### config.mk
export PLATFORM = ihp-sg13g2
export DESIGN_NAME = pam_frame_serializer
export DESIGN_NICKNAME = d
export VERILOG_FILES = /design/src/rtl/pam_frame_serializer.sv
export SDC_FILE = /design/constraint.sdc
export NUM_CORES = 1
export LEC_CHECK = 0
export CORE_UTILIZATION = 63
export DETAILED_ROUTE_END_ITERATION = 7
export DONT_BUFFER_PORTS = 1
export PLACE_DENSITY = 0.91
export SLEW_MARGIN = 40
export SYNTH_ARGS = -nofsm -noshare
export SYNTH_HDL_FRONTEND = slang
export SYNTH_SLANG_ARGS = --single-unit
### constraint.sdc
create_clock -name clk -period 1.6 [get_ports clk]
set_input_delay 0.16 -clock clk [delete_from_list [all_inputs] [get_ports clk]]
set_output_delay 0.16 -clock clk [all_outputs]
set_load 0.1 [all_outputs]
### src/rtl/pam_frame_serializer.sv
// PAM frame serializer: gathers CHANNELS words of BYTES_PER_WORD bytes from a show-ahead FIFO
// once per frame tick, then shifts them out with a generated bit clock and active-low frame sync.
module pam_frame_serializer #(
  parameter int unsigned CLKS_PER_FRAME = 400,
  parameter int unsigned CLKS_PER_BCLK  = 4,
  parameter int unsigned BYTES_PER_WORD = 3,
  parameter int unsigned CHANNELS       = 2,
  parameter bit          MSB_FIRST      = 1'b1
) (
  input  logic       clk,
  input  logic       rst,
  input  logic       enable,
  input  logic [7:0] fifo_data,
  input  logic       fifo_empty,
  output logic       fifo_read,
  output logic       nsync,
  output logic       bclk,
  output logic       sdata,
  output logic       frame_done,
  output logic       underrun,
  output logic       late
);

  localparam int unsigned TOTAL_BYTES = BYTES_PER_WORD * CHANNELS;
  localparam int unsigned TOTAL_BITS  = 8 * TOTAL_BYTES;
  localparam int unsigned WORD_BITS   = 8 * BYTES_PER_WORD;
  localparam int unsigned FW = $clog2(CLKS_PER_FRAME);
  localparam int unsigned BW = $clog2(TOTAL_BYTES + 1);
  localparam int unsigned PW = $clog2(CLKS_PER_BCLK);
  localparam int unsigned CW = (CHANNELS > 1) ? $clog2(CHANNELS) : 1;
  localparam int unsigned KW = $clog2(WORD_BITS);
  localparam int unsigned IW = $clog2(TOTAL_BITS);

  typedef enum logic [1:0] {StIdle, StLoad, StShift} state_e;

  state_e                state_q, state_d;
  logic [FW-1:0]         frm_q, frm_d;
  logic [BW-1:0]         byte_q, byte_d;
  logic [TOTAL_BITS-1:0] buf_q, buf_d;
  logic                  pend_q, pend_d;
  logic [PW-1:0]         ph_q, ph_d;
  logic [CW-1:0]         word_q, word_d;
  logic [KW-1:0]         wbit_q, wbit_d;
  logic                  nsync_q, nsync_d;
  logic                  bclk_q, bclk_d;
  logic                  sdata_q, sdata_d;
  logic                  done_q, done_d;
  logic                  under_q, under_d;
  logic                  late_q, late_d;

  logic          tick;
  logic          last_byte;
  logic          last_bit;
  logic [IW-1:0] wr_sel;

  // Byte i of the frame lives at buf[8*i +: 8]; byte 0 of each word is its most significant byte.
  function automatic logic frame_bit(input logic [TOTAL_BITS-1:0] v, input logic [CW-1:0] w,
                                     input logic [KW-1:0] k);
    int unsigned   p;
    int unsigned   bi;
    logic [IW-1:0] sel;
    p   = MSB_FIRST ? (WORD_BITS - 1 - 32'(k)) : 32'(k);
    bi  = 32'(w) * BYTES_PER_WORD + (BYTES_PER_WORD - 1) - p / 8;
    sel = IW'(bi * 8 + p % 8);
    return v[sel];
  endfunction

  always_comb begin
    tick      = enable && (frm_q == FW'(CLKS_PER_FRAME - 1));
    last_byte = (byte_q == BW'(TOTAL_BYTES - 1));
    last_bit  = (word_q == CW'(CHANNELS - 1)) && (wbit_q == KW'(WORD_BITS - 1));
    wr_sel    = IW'({byte_q, 3'b000});

    state_d   = state_q;
    frm_d     = frm_q;
    byte_d    = byte_q;
    buf_d     = buf_q;
    pend_d    = pend_q;
    ph_d      = ph_q;
    word_d    = word_q;
    wbit_d    = wbit_q;
    nsync_d   = nsync_q;
    bclk_d    = bclk_q;
    sdata_d   = sdata_q;
    done_d    = done_q;
    under_d   = under_q;
    late_d    = late_q;
    fifo_read = 1'b0;

    if (enable) begin
      frm_d   = tick ? '0 : frm_q + FW'(1);
      done_d  = 1'b0;
      under_d = 1'b0;
      late_d  = 1'b0;

      unique case (state_q)
        StIdle: begin
          if (tick) begin
            state_d = StLoad;
            byte_d  = '0;
          end
        end

        StLoad: begin
          // A tick only blocks the pop when the frame would still be incomplete afterwards.
          if (!fifo_empty && (!tick || last_byte)) begin
            fifo_read            = 1'b1;
            buf_d[wr_sel +: 8]   = fifo_data;
            if (last_byte) begin
              state_d = StShift;
              ph_d    = '0;
              word_d  = '0;
              wbit_d  = '0;
              nsync_d = 1'b0;
              bclk_d  = 1'b0;
              sdata_d = frame_bit(buf_d, '0, '0);
              if (tick) begin
                late_d = 1'b1;
                pend_d = 1'b1;
              end
            end else begin
              byte_d = byte_q + BW'(1);
            end
          end else if (tick) begin
            under_d = 1'b1;
            byte_d  = '0;
          end
        end

        StShift: begin
          if (tick) begin
            late_d = 1'b1;
            pend_d = 1'b1;
          end
          if (ph_q == PW'(CLKS_PER_BCLK - 1)) begin
            ph_d = '0;
            if (last_bit) begin
              nsync_d = 1'b1;
              bclk_d  = 1'b1;
              sdata_d = 1'b0;
              done_d  = 1'b1;
              byte_d  = '0;
              pend_d  = 1'b0;
              state_d = (pend_q || tick) ? StLoad : StIdle;
            end else begin
              if (wbit_q == KW'(WORD_BITS - 1)) begin
                wbit_d = '0;
                word_d = word_q + CW'(1);
              end else begin
                wbit_d = wbit_q + KW'(1);
              end
              bclk_d  = 1'b0;
              sdata_d = frame_bit(buf_q, word_d, wbit_d);
            end
          end else begin
            ph_d = ph_q + PW'(1);
            if (ph_q == PW'(CLKS_PER_BCLK / 2 - 1)) begin
              bclk_d = 1'b1;
            end
          end
        end

        default: state_d = StIdle;
      endcase
    end
  end

  always_ff @(posedge clk) begin
    if (rst) begin
      state_q <= StIdle;
      frm_q   <= '0;
      byte_q  <= '0;
      buf_q   <= '0;
      pend_q  <= 1'b0;
      ph_q    <= '0;
      word_q  <= '0;
      wbit_q  <= '0;
      nsync_q <= 1'b1;
      bclk_q  <= 1'b1;
      sdata_q <= 1'b0;
      done_q  <= 1'b0;
      under_q <= 1'b0;
      late_q  <= 1'b0;
    end else begin
      state_q <= state_d;
      frm_q   <= frm_d;
      byte_q  <= byte_d;
      buf_q   <= buf_d;
      pend_q  <= pend_d;
      ph_q    <= ph_d;
      word_q  <= word_d;
      wbit_q  <= wbit_d;
      nsync_q <= nsync_d;
      bclk_q  <= bclk_d;
      sdata_q <= sdata_d;
      done_q  <= done_d;
      under_q <= under_d;
      late_q  <= late_d;
    end
  end

  assign nsync      = nsync_q;
  assign bclk       = bclk_q;
  assign sdata      = sdata_q;
  assign frame_done = done_q;
  assign underrun   = under_q;
  assign late       = late_q;

endmodule

==> impl_metrics.csv, run 1 <==
group,metric,value,unit
route,vias,3805,
yosys,netlist_instances,464,
timing,min_period,1.52,ns
yosys,yosys-top-cells-area,"dfrbpq_1, mux2_1, and2_1",
cells_and_area,design_area,0.00920,mm^2
die,initial_core_util,65.1,%
die,core_area,0.0123,mm^2
yosys,syn_avg_cell_area,17.3,um^2
clocking,clk_pin_slew,0.04,ns
die,dieWidth,148,um
clocking,cts_root_buffer,"buf_4",
worst_hold_path,worstHoldPathCells,2,
worst_setup_path,crit_required,1.44,ns
global_routing,track_usage,9.73,%
worst_hold_path,hp-start,"fifo_data[7]",
route,wl_per_cell,27.0,um
cells_and_area,nets,602,
outcome,violations,"max-fanout violations",
outcome,status,"finished with violations",
pwr,irDropWorstVdd,7080,uV
global_routing,grt.overflow.total,0,
worst_hold_path,hold_path_class,"input pin to register",
yosys,ys_seq_area_share,47.0,%
worst_setup_path,rr_startpoint,"state_q[1]$_SDFFE_PP0P_",
worst_setup_path,timing.rr.end,"buf_q[45]$_SDFFE_PP0P_",
placement,place_congestion,0.475,
route,dr.pass1.iters,4,
yosys,synth_seq_cells,77,
worst_setup_path,endpoint_kind,"output pin",
yosys,synth_top_area_cell,"dfrbpq_1",
global_routing,grt_max_degree,32,
worst_setup_path,critPathArrivalTime,1.36,ns
cells_and_area,syn2layout_area_growth,14.8,%
route,wl,16.0,mm
timing,setup-tns-final,0,ns
timing,clock_skew,0.00478,ns
clocking,htree_levels,4,
worst_setup_path,cp_max_fo,4,
pwr,p_leak,0.256,uW
timing,hold_violations,0,
die,num_rows,29,
clocking,cts_buffers,17,
timing,drv_fanout,1,
placement,dpl.hpwl,10.1,mm
die,dieArea,0.0219,mm^2
worst_setup_path,path_class,"register to output pin",
global_routing,grt_pass1_vias,3644,
timing,max_freq,0.660,GHz
timing,final_max_slew_viol_count,0,
global_routing,grt_pass1_wl,23.9,mm
yosys,synth_commonest_cells,"dfrbpq_1, mux2_1, and2_1",
yosys,syn_area,0.00802,mm^2
yosys,synthFlopType,"dfrbpq_1",
worst_setup_path,r2r_cells,8,
global_routing,antenna_found_initial,0,
yosys,synth_top_area_share,47.0,%
placement,place_ws,0.0314,ns
die,die-height,148,um
yosys,synth_cell_types,38,
clocking,cts_buffer_depth,2,
placement,place_area,0.00837,mm^2
clocking,cts_tree,"done",
route,routed_via_density,6.44,
worst_setup_path,reg2reg_slack,0.12,ns
cells_and_area,n_antenna_cell,0,
run,max_cap_violations,0,
cells_and_area,drive_gt1_share,7.11,%
worst_setup_path,worstSetupStartpointType,"register",
yosys,yosysWarnings,1,
route,drc_errors,0,
timing,setup_violations,0,
placement,port_buffers,0,
timing,worst_pin_slew,0.439,ns
timing,maxSlewHeadroom,82.5,%
cells_and_area,layout.cells.non_filler,591,
die,num_tap_cells,0,
worst_hold_path,min_to,"buf_q[15]$_SDFFE_PP0P_",
route,postRouteAntennaNets,0,
pwr,cellPowerDensity,432,mW/mm^2
placement,post-place-cells,540,
yosys,yosysMostFrequentCell,"dfrbpq_1",
route,drtIter0Drc,442,
die,io_pins,19,
clocking,clock_sinks,77,
timing,period_share,94.7,%
timing,worst_slack,0.0840,ns
clocking,clk_latency,0.34,ns
[critical path: stages, from the launching register on]
cell      delay (ns)
dfrbpq_1        0.21
nand2_2         0.08
nor4_2          0.22
a21oi_2         0.12
buf_2           0.12
nor2_1          0.06
nor2_1          0.05
buf_4           0.14
[cells in the final DEF (no fill, tap or decap), types with 6 or more instances in the layout]
| cell type | count |
|---|---|
| nand2_1 | 39 |
| and2_1 | 44 |
| a21oi_1 | 31 |
| o21ai_1 | 26 |
| nor2_1 | 36 |
| dlygate4sd3_1 | 17 |
| nor3_1 | 8 |
| buf_8 | 16 |
| nand3_1 | 14 |
| mux2_1 | 52 |
| inv_1 | 13 |
| tiehi | 77 |
| buf_2 | 6 |
| a221oi_1 | 7 |
| nand2b_1 | 17 |
| buf_4 | 7 |
| buf_1 | 40 |
| dfrbpq_1 | 77 |
| nor4_1 | 7 |
| a22oi_1 | 11 |
[worst max-delay path by stage]
stage	end	depth (start not counted)	start	slack, ns
after floorplan	fifo_read	6	frm_q[0]$_SDFFE_PP0P_	0.23
after global placement	buf_q[22]$_SDFFE_PP0P_	6	frm_q[0]$_SDFFE_PP0P_	0.1
after detailed placement	buf_q[17]$_SDFFE_PP0P_	6	state_q[0]$_SDFFE_PP0P_	0.03
after CTS	buf_q[17]$_SDFFE_PP0P_	6	state_q[0]$_SDFFE_PP0P_	0.03
after global routing	buf_q[45]$_SDFFE_PP0P_	8	state_q[1]$_SDFFE_PP0P_	-0.01
final	fifo_read	7	frm_q[7]$_SDFFE_PP0P_	0.08
[registers in the layout (all words and copies together) (netlist names), 2 cells and up]
name	cells
ph_q	2
byte_q	3
wbit_q	5
frm_q	9
state_q	2
buf_q	48
[layer usage]
layer	share of wire (%)	wire (um)	track usage [%]
Metal5	0.31	50	0
Metal4	7.0	1130	0.465
Metal3	42	6670	14.5
Metal2	51	8140	25.2
[power breakdown]
part | internal (uW) | switching, uW | total [uW]
logic | 33.2 | 60.0 | 93.2
registers | 2600 | 3.30 | 2600
clock network | 759 | 520 | 1280
total | 3390 | 583 | 3980
[kinds of logic after synthesis]
| kind of cell | count (synthesis) | share of synthesized area (%) |
|---|---|---|
| simple gates | 193 | 21.3 |
| other cells | 1 | 0.0905 |
| compound gates | 80 | 10.0 |
| buf+inv | 50 | 6.95 |
| flops | 77 | 47.0 |
| mux | 55 | 13.2 |
| xor+xnor | 8 | 1.45 |
[cell type report]
cell class                 count  area (um^2)
clock buffer                  17          392
clock inverter                 3         16.3
fill                         489         3110
inverter                      12         68.9
multi-input combinational    336         3690
sequential                    77         3770
tie                           77          559
timing repair buffer          69          709
[timing repair]
action	in CTS	in global routing
pin swaps	0	6
resized for setup	0	3
setup buffers	2	7
hold endpoints to repair	33	8
endpoints found under the setup margin	1	25
hold buffers	12	5
[through the flow]
stage / hold WS [ns] / utilization, % / total power, uW
floorplan: 0.261 / - / 2680
global placement: 0.235 / 68.0 / 2670
detailed placement: 0.237 / 68.0 / 2680
CTS: 0.00274 / 73.1 / 3950
global route: -0.000924 / 74.8 / 4070
finish: 0.0205 / 74.8 / 3980
No activity file was read; power rests on OpenSTA's default activity.
==> run 2, diff against run 1 <==
RECOVER_POWER = 25   (was default)
clock period = 1.5 ns   (was 1.6 ns; I/O delays follow)
==> impl_metrics.csv, run 2 (synthesis gave the netlist of run 1 again) <==
group,metric,value,unit
worst_setup_path,critPathArrivalTime,1.68,ns
route,routed_via_density,6.65,
cells_and_area,syn2layout_area_growth,15.6,%
route,wl_per_cell,28.3,um
clocking,cts_buffer_depth,2,
die,dieWidth,148,um
worst_setup_path,path_cells,"buf_1, nand2b_2, a21oi_1, nand2b_1, nor2_2, nand2_1, a21oi_1",
clocking,clk_latency,0.34,ns
worst_setup_path,worstSetupStartpointType,"register",
clocking,cts_buffers,17,
die,core_area,0.0123,mm^2
die,dieArea,0.0219,mm^2
route,dr.pass1.iters,5,
clocking,clk_pin_slew,0.03,ns
worst_setup_path,crit_required,1.71,ns
timing,setup_violations,0,
die,num_rows,29,
route,drc_errors,0,
timing,worst_pin_slew,0.422,ns
cells_and_area,top_register,"buf_q",
clocking,clock_sinks,77,
timing,final_max_slew_viol_count,0,
timing,drv_fanout,1,
die,io_pins,19,
global_routing,grt_max_degree,32,
worst_setup_path,cp_max_fo,8,
timing,period_share,98.0,%
global_routing,track_usage,9.56,%
global_routing,antenna_found_initial,0,
die,initial_core_util,65.1,%
timing,min_period,1.47,ns
worst_setup_path,path_common_cell,"a21oi_1",
worst_hold_path,hold_path_class,"input pin to register",
worst_setup_path,endpoint_kind,"register",
worst_setup_path,critical_path.max_stage_delay,0.26,ns
pwr,cellPowerDensity,459,mW/mm^2
cells_and_area,layout.cells.non_filler,594,
pwr,irDropWorstVdd,4580,uV
cells_and_area,largest_reg_flops,48,
route,postRouteAntennaNets,0,
route,dr_wl_metal4,1.83,mm
timing,hold_violations,0,
route,drtIter0Drc,417,
global_routing,grt_pass1_wl,23.8,mm
clocking,cts_root_buffer,"buf_4",
cells_and_area,final_cell_mix,"tiehi, dfrbpq_1, mux2_1",
cells_and_area,design_area,0.00927,mm^2
clocking,cts_tree,"done",
placement,port_buffers,0,
route,wl_metal2,8.27,mm
cells_and_area,layout_commonest_cell,"tiehi",
cells_and_area,nets,605,
placement,place_area,0.00841,mm^2
timing,max_freq,0.680,GHz
pwr,p_leak,0.257,uW
outcome,violations,"max-fanout violations",
timing,holdWs,0.00585,ns
placement,post-place-cells,544,
route,wl,16.8,mm
route,vias,3953,
placement,dpl.hpwl,10.5,mm
placement,place_congestion,0.474,
timing,maxSlewHeadroom,83.2,%
cells_and_area,n_antenna_cell,0,
route,metal3WireLength,6.64,mm
die,die-height,148,um
timing,setup-tns-final,0,ns
worst_setup_path,path_class,"register to register",
cells_and_area,top_regs,"buf_q (48), frm_q (9), wbit_q (5)",
die,num_tap_cells,0,
global_routing,grt.overflow.total,0,
cells_and_area,drive_gt1_share,7.41,%
run,max_cap_violations,0,
global_routing,grt_pass1_vias,3610,
pwr,power.total,4250,uW
worst_setup_path,cp_slowest_cell,"nor2_2",
timing,clock_skew,0.00733,ns
clocking,htree_levels,4,
outcome,status,"finished with violations",
run 2: path summary, 6_finish.rpt:
check                                               end  cells after the start  slack, ns                    start
worst min-delay path             byte_q[1]$_SDFFE_PP0P_                      3      0.006               fifo_empty
worst max-delay path             buf_q[47]$_SDFFE_PP0P_                      7       0.03  state_q[1]$_SDFFE_PP0P_
worst max register to register   buf_q[47]$_SDFFE_PP0P_                      7       0.03  state_q[1]$_SDFFE_PP0P_
worst min register to register  frame_done$_SDFFE_PP0P_                      2       0.30  frame_done$_SDFFE_PP0P_
run 2: per-layer routing:
layer   GRT usage, %  vias to the layer above  part of all wire, %
Metal4         0.106                        7                   11
Metal5             0                        -                 0.46
Metal1             -                     1841                    -
Metal3          14.1                      287                   39
Metal2          25.4                     1818                   49
run 2: what timing repair did:
| action | in CTS | in global routing |
|---|---|---|
| pin swaps | 1 | 4 |
| setup endpoints to repair | 6 | 34 |
| resized for setup | 1 | 8 |
| hold endpoints to repair | 36 | 13 |
| setup buffers | 1 | 7 |
| hold buffers | 11 | 7 |
run 2: final cells by class:
class / instances / area [um^2]
clock inverter: 3 / 16.3
tie: 77 / 559
multi-input combinational: 336 / 3700
clock buffer: 17 / 392
timing repair buffer: 72 / 755
sequential: 77 / 3780
fill: 468 / 3040
inverter: 12 / 68.9
run 2: per-stage QoR:
stage / setup WS (ns) / util [%]
after floorplan: 0.143 / -
after global placement: 0.0707 / 68.3
after detailed placement: -0.000125 / 68.3
after CTS: 0.00919 / 73.3
after global routing: -0.0393 / 75.3
final: 0.0300 / 75.3
run 2: critical path: cells and delay by family (launching register included):
kind	cells	cell delay (ns)
and+or+nand+nor	4	0.77
AOI/OAI and AO/OA	2	0.17
buffers and inverters	1	0.19
DFF	1	0.20
run 2: power breakdown:
group          switching (uW)  total [uW]  internal (uW)
combinational            67.1         104           36.9
clock                     559        1370            811
sequential               3.27        2780           2770
total                     630        4250           3620
==> run 3, diff against run 2 <==
SETUP_SLACK_MARGIN = 0.15   (was default)
==> impl_metrics.csv, run 3 (synthesis gave the netlist of run 1 again) <==
group,metric,value,unit
outcome,status,"finished with violations",
outcome,violations,"max-fanout violations",
worst_setup_path,endpoint_kind,"register",
placement,port_buffers,0,
timing,final_max_slew_viol_count,0,
timing,worst_pin_slew,0.439,ns
route,wl_metal2,8.53,mm
worst_setup_path,path_cells,"nor2b_1, buf_2, nand3_1, a221oi_1, buf_1, buf_1, and3_1, o21ai_1, a21oi_1",
clocking,clock_sinks,77,
cells_and_area,design_area,0.00951,mm^2
placement,place_ws,0.0179,ns
global_routing,grt_max_degree,32,
route,wl_per_cell,29.8,um
cells_and_area,syn2layout_area_growth,18.6,%
die,num_rows,29,
pwr,pwr-share-comb,2.5,%
cells_and_area,top_regs,"buf_q (48), frm_q (9), wbit_q (5)",
pwr,p_sw,640,uW
timing,setup_violations,0,
pwr,cellPowerDensity,448,mW/mm^2
route,postRouteAntennaNets,0,
route,wl,18.3,mm
global_routing,use_metal2,26.7,%
die,core_area,0.0123,mm^2
pwr,power.internal,3620,uW
clocking,htree_levels,4,
global_routing,busiest_layer,"Metal2",
die,dieWidth,148,um
cells_and_area,layout_commonest_cell,"tiehi",
timing,setup-tns-final,0,ns
global_routing,grt_util_metal4,0.613,%
timing,hold_violations,0,
global_routing,use_metal3,15.0,%
global_routing,grt_pass1_vias,3783,
route,dr_wl_metal4,2.12,mm
clocking,cts_root_buffer,"buf_4",
cells_and_area,nets,624,
worst_setup_path,crit_required,1.72,ns
timing,period_share,94.2,%
placement,place_area,0.00842,mm^2
cells_and_area,n_antenna_cell,0,
route,drtIter0Drc,502,
worst_setup_path,critical_path.max_stage_delay,0.19,ns
pwr,irDropWorstVdd,5760,uV
global_routing,track_usage,10.2,%
clocking,cts_tree,"done",
worst_setup_path,path_common_cell,"buf_1",
global_routing,grt.overflow.total,0,
run,max_cap_violations,0,
timing,drv_fanout,1,
die,dieArea,0.0219,mm^2
cells_and_area,largest_reg_flops,48,
route,routed_via_density,6.85,
worst_setup_path,cp_slowest_cell,"dfrbpq_2",
clocking,cts_buffers,17,
clocking,clk_latency,0.34,ns
worst_setup_path,worstSetupStartpointType,"register",
route,vias,4201,
pwr,p_clk_share,32.3,%
placement,dpl.hpwl,10.2,mm
clocking,cts_buffer_depth,2,
worst_setup_path,cp_max_fo,4,
die,initial_core_util,65.1,%
global_routing,antenna_found_initial,0,
route,drc_errors,0,
timing,max_freq,0.707,GHz
cells_and_area,drive_gt1_share,10.8,%
global_routing,grt_pass1_wl,25.1,mm
timing,maxSlewHeadroom,82.5,%
timing,min_period,1.41,ns
timing,clock_skew,0.00688,ns
pwr,pwr-share-seq,65.2,%
placement,place_congestion,0.470,
die,io_pins,19,
pwr,p_sw_share,15.0,%
die,num_tap_cells,0,
pwr,power.total,4260,uW
timing,rsz0062_at_grt,"true",
timing,worst_slack,0.0865,ns
worst_setup_path,path_class,"register to register",
die,die-height,148,um
cells_and_area,final_cell_mix,"tiehi, dfrbpq_1, buf_1",
cells_and_area,top_register,"buf_q",
worst_hold_path,hold_path_class,"input pin to register",
route,metal3WireLength,7.50,mm
route,dr.pass1.iters,5,
pwr,p_leak,0.251,uW
clocking,clk_pin_slew,0.03,ns
worst_setup_path,critPathArrivalTime,1.63,ns
run 3: final timing paths:
check | from | end | slack (ns) | depth (start not counted)
worst min-delay path | fifo_data[4] | buf_q[36]$_SDFFE_PP0P_ | 0.009 | 2
worst max register to register | state_q[0]$_SDFFE_PP0P_ | wbit_q[2]$_SDFFE_PP0P_ | 0.09 | 9
worst min register to register | buf_q[47]$_SDFFE_PP0P_ | buf_q[47]$_SDFFE_PP0P_ | 0.30 | 2
worst max-delay path | state_q[0]$_SDFFE_PP0P_ | wbit_q[2]$_SDFFE_PP0P_ | 0.09 | 9
run 3: repair_timing:
| action | 4_1_cts | 5_1_grt |
|---|---|---|
| endpoints found under the hold margin | 34 | 6 |
| hold buffers | 11 | 3 |
| setup endpoints to repair | 45 | 53 |
| setup buffers | 11 | 16 |
| resized for setup | 9 | 36 |
| pin swaps | 4 | 8 |
| cloned | 0 | 0 |
run 3: cell type report:
cell class,count,area (um^2)
repair buffers,91,971
multi-input cells,336,3720
tie cells,77,559
flip-flops and latches,77,3780
fillers,428,2800
clock buffers,17,392
inverters,12,70.8
clock inverters,3,16.3
run 3: per-stage QoR:
stage	hold WS (ns)	cells	util [%]
detailed placement	0.222	547	68.4
CTS	0.00256	589	74.5
global placement	0.221	547	68.4
finish	0.00944	613	77.3
floorplan	0.251	540	-
global route	-0.0130	613	77.3
run 3: worst max-delay path: cells and delay by family, from the launching register on:
family	cells	cell delay (ns)
buffers and inverters	3	0.36
flip-flops	1	0.19
AND/OR/NAND/NOR	3	0.43
AO/OA/AOI/OAI	3	0.31
run 3: power groups by stage:
stage / sequential [uW] / clock [uW] / combinational, uW
2_1_floorplan: 2810 / 0 / 51.9
3_3_place_gp: 2800 / 0 / 49.9
5_1_grt: 2780 / 1480 / 118
3_5_place_dp: 2810 / 0 / 51.6
4_1_cts: 2780 / 1360 / 80.2
6_report: 2780 / 1380 / 108
run 3: routing by layer:
metal	part of all wire (%)	vias to the layer above
Metal3	41	377
Metal2	47	1926
Metal4	12	22
Metal1	-	1876
Metal5	0.60	-
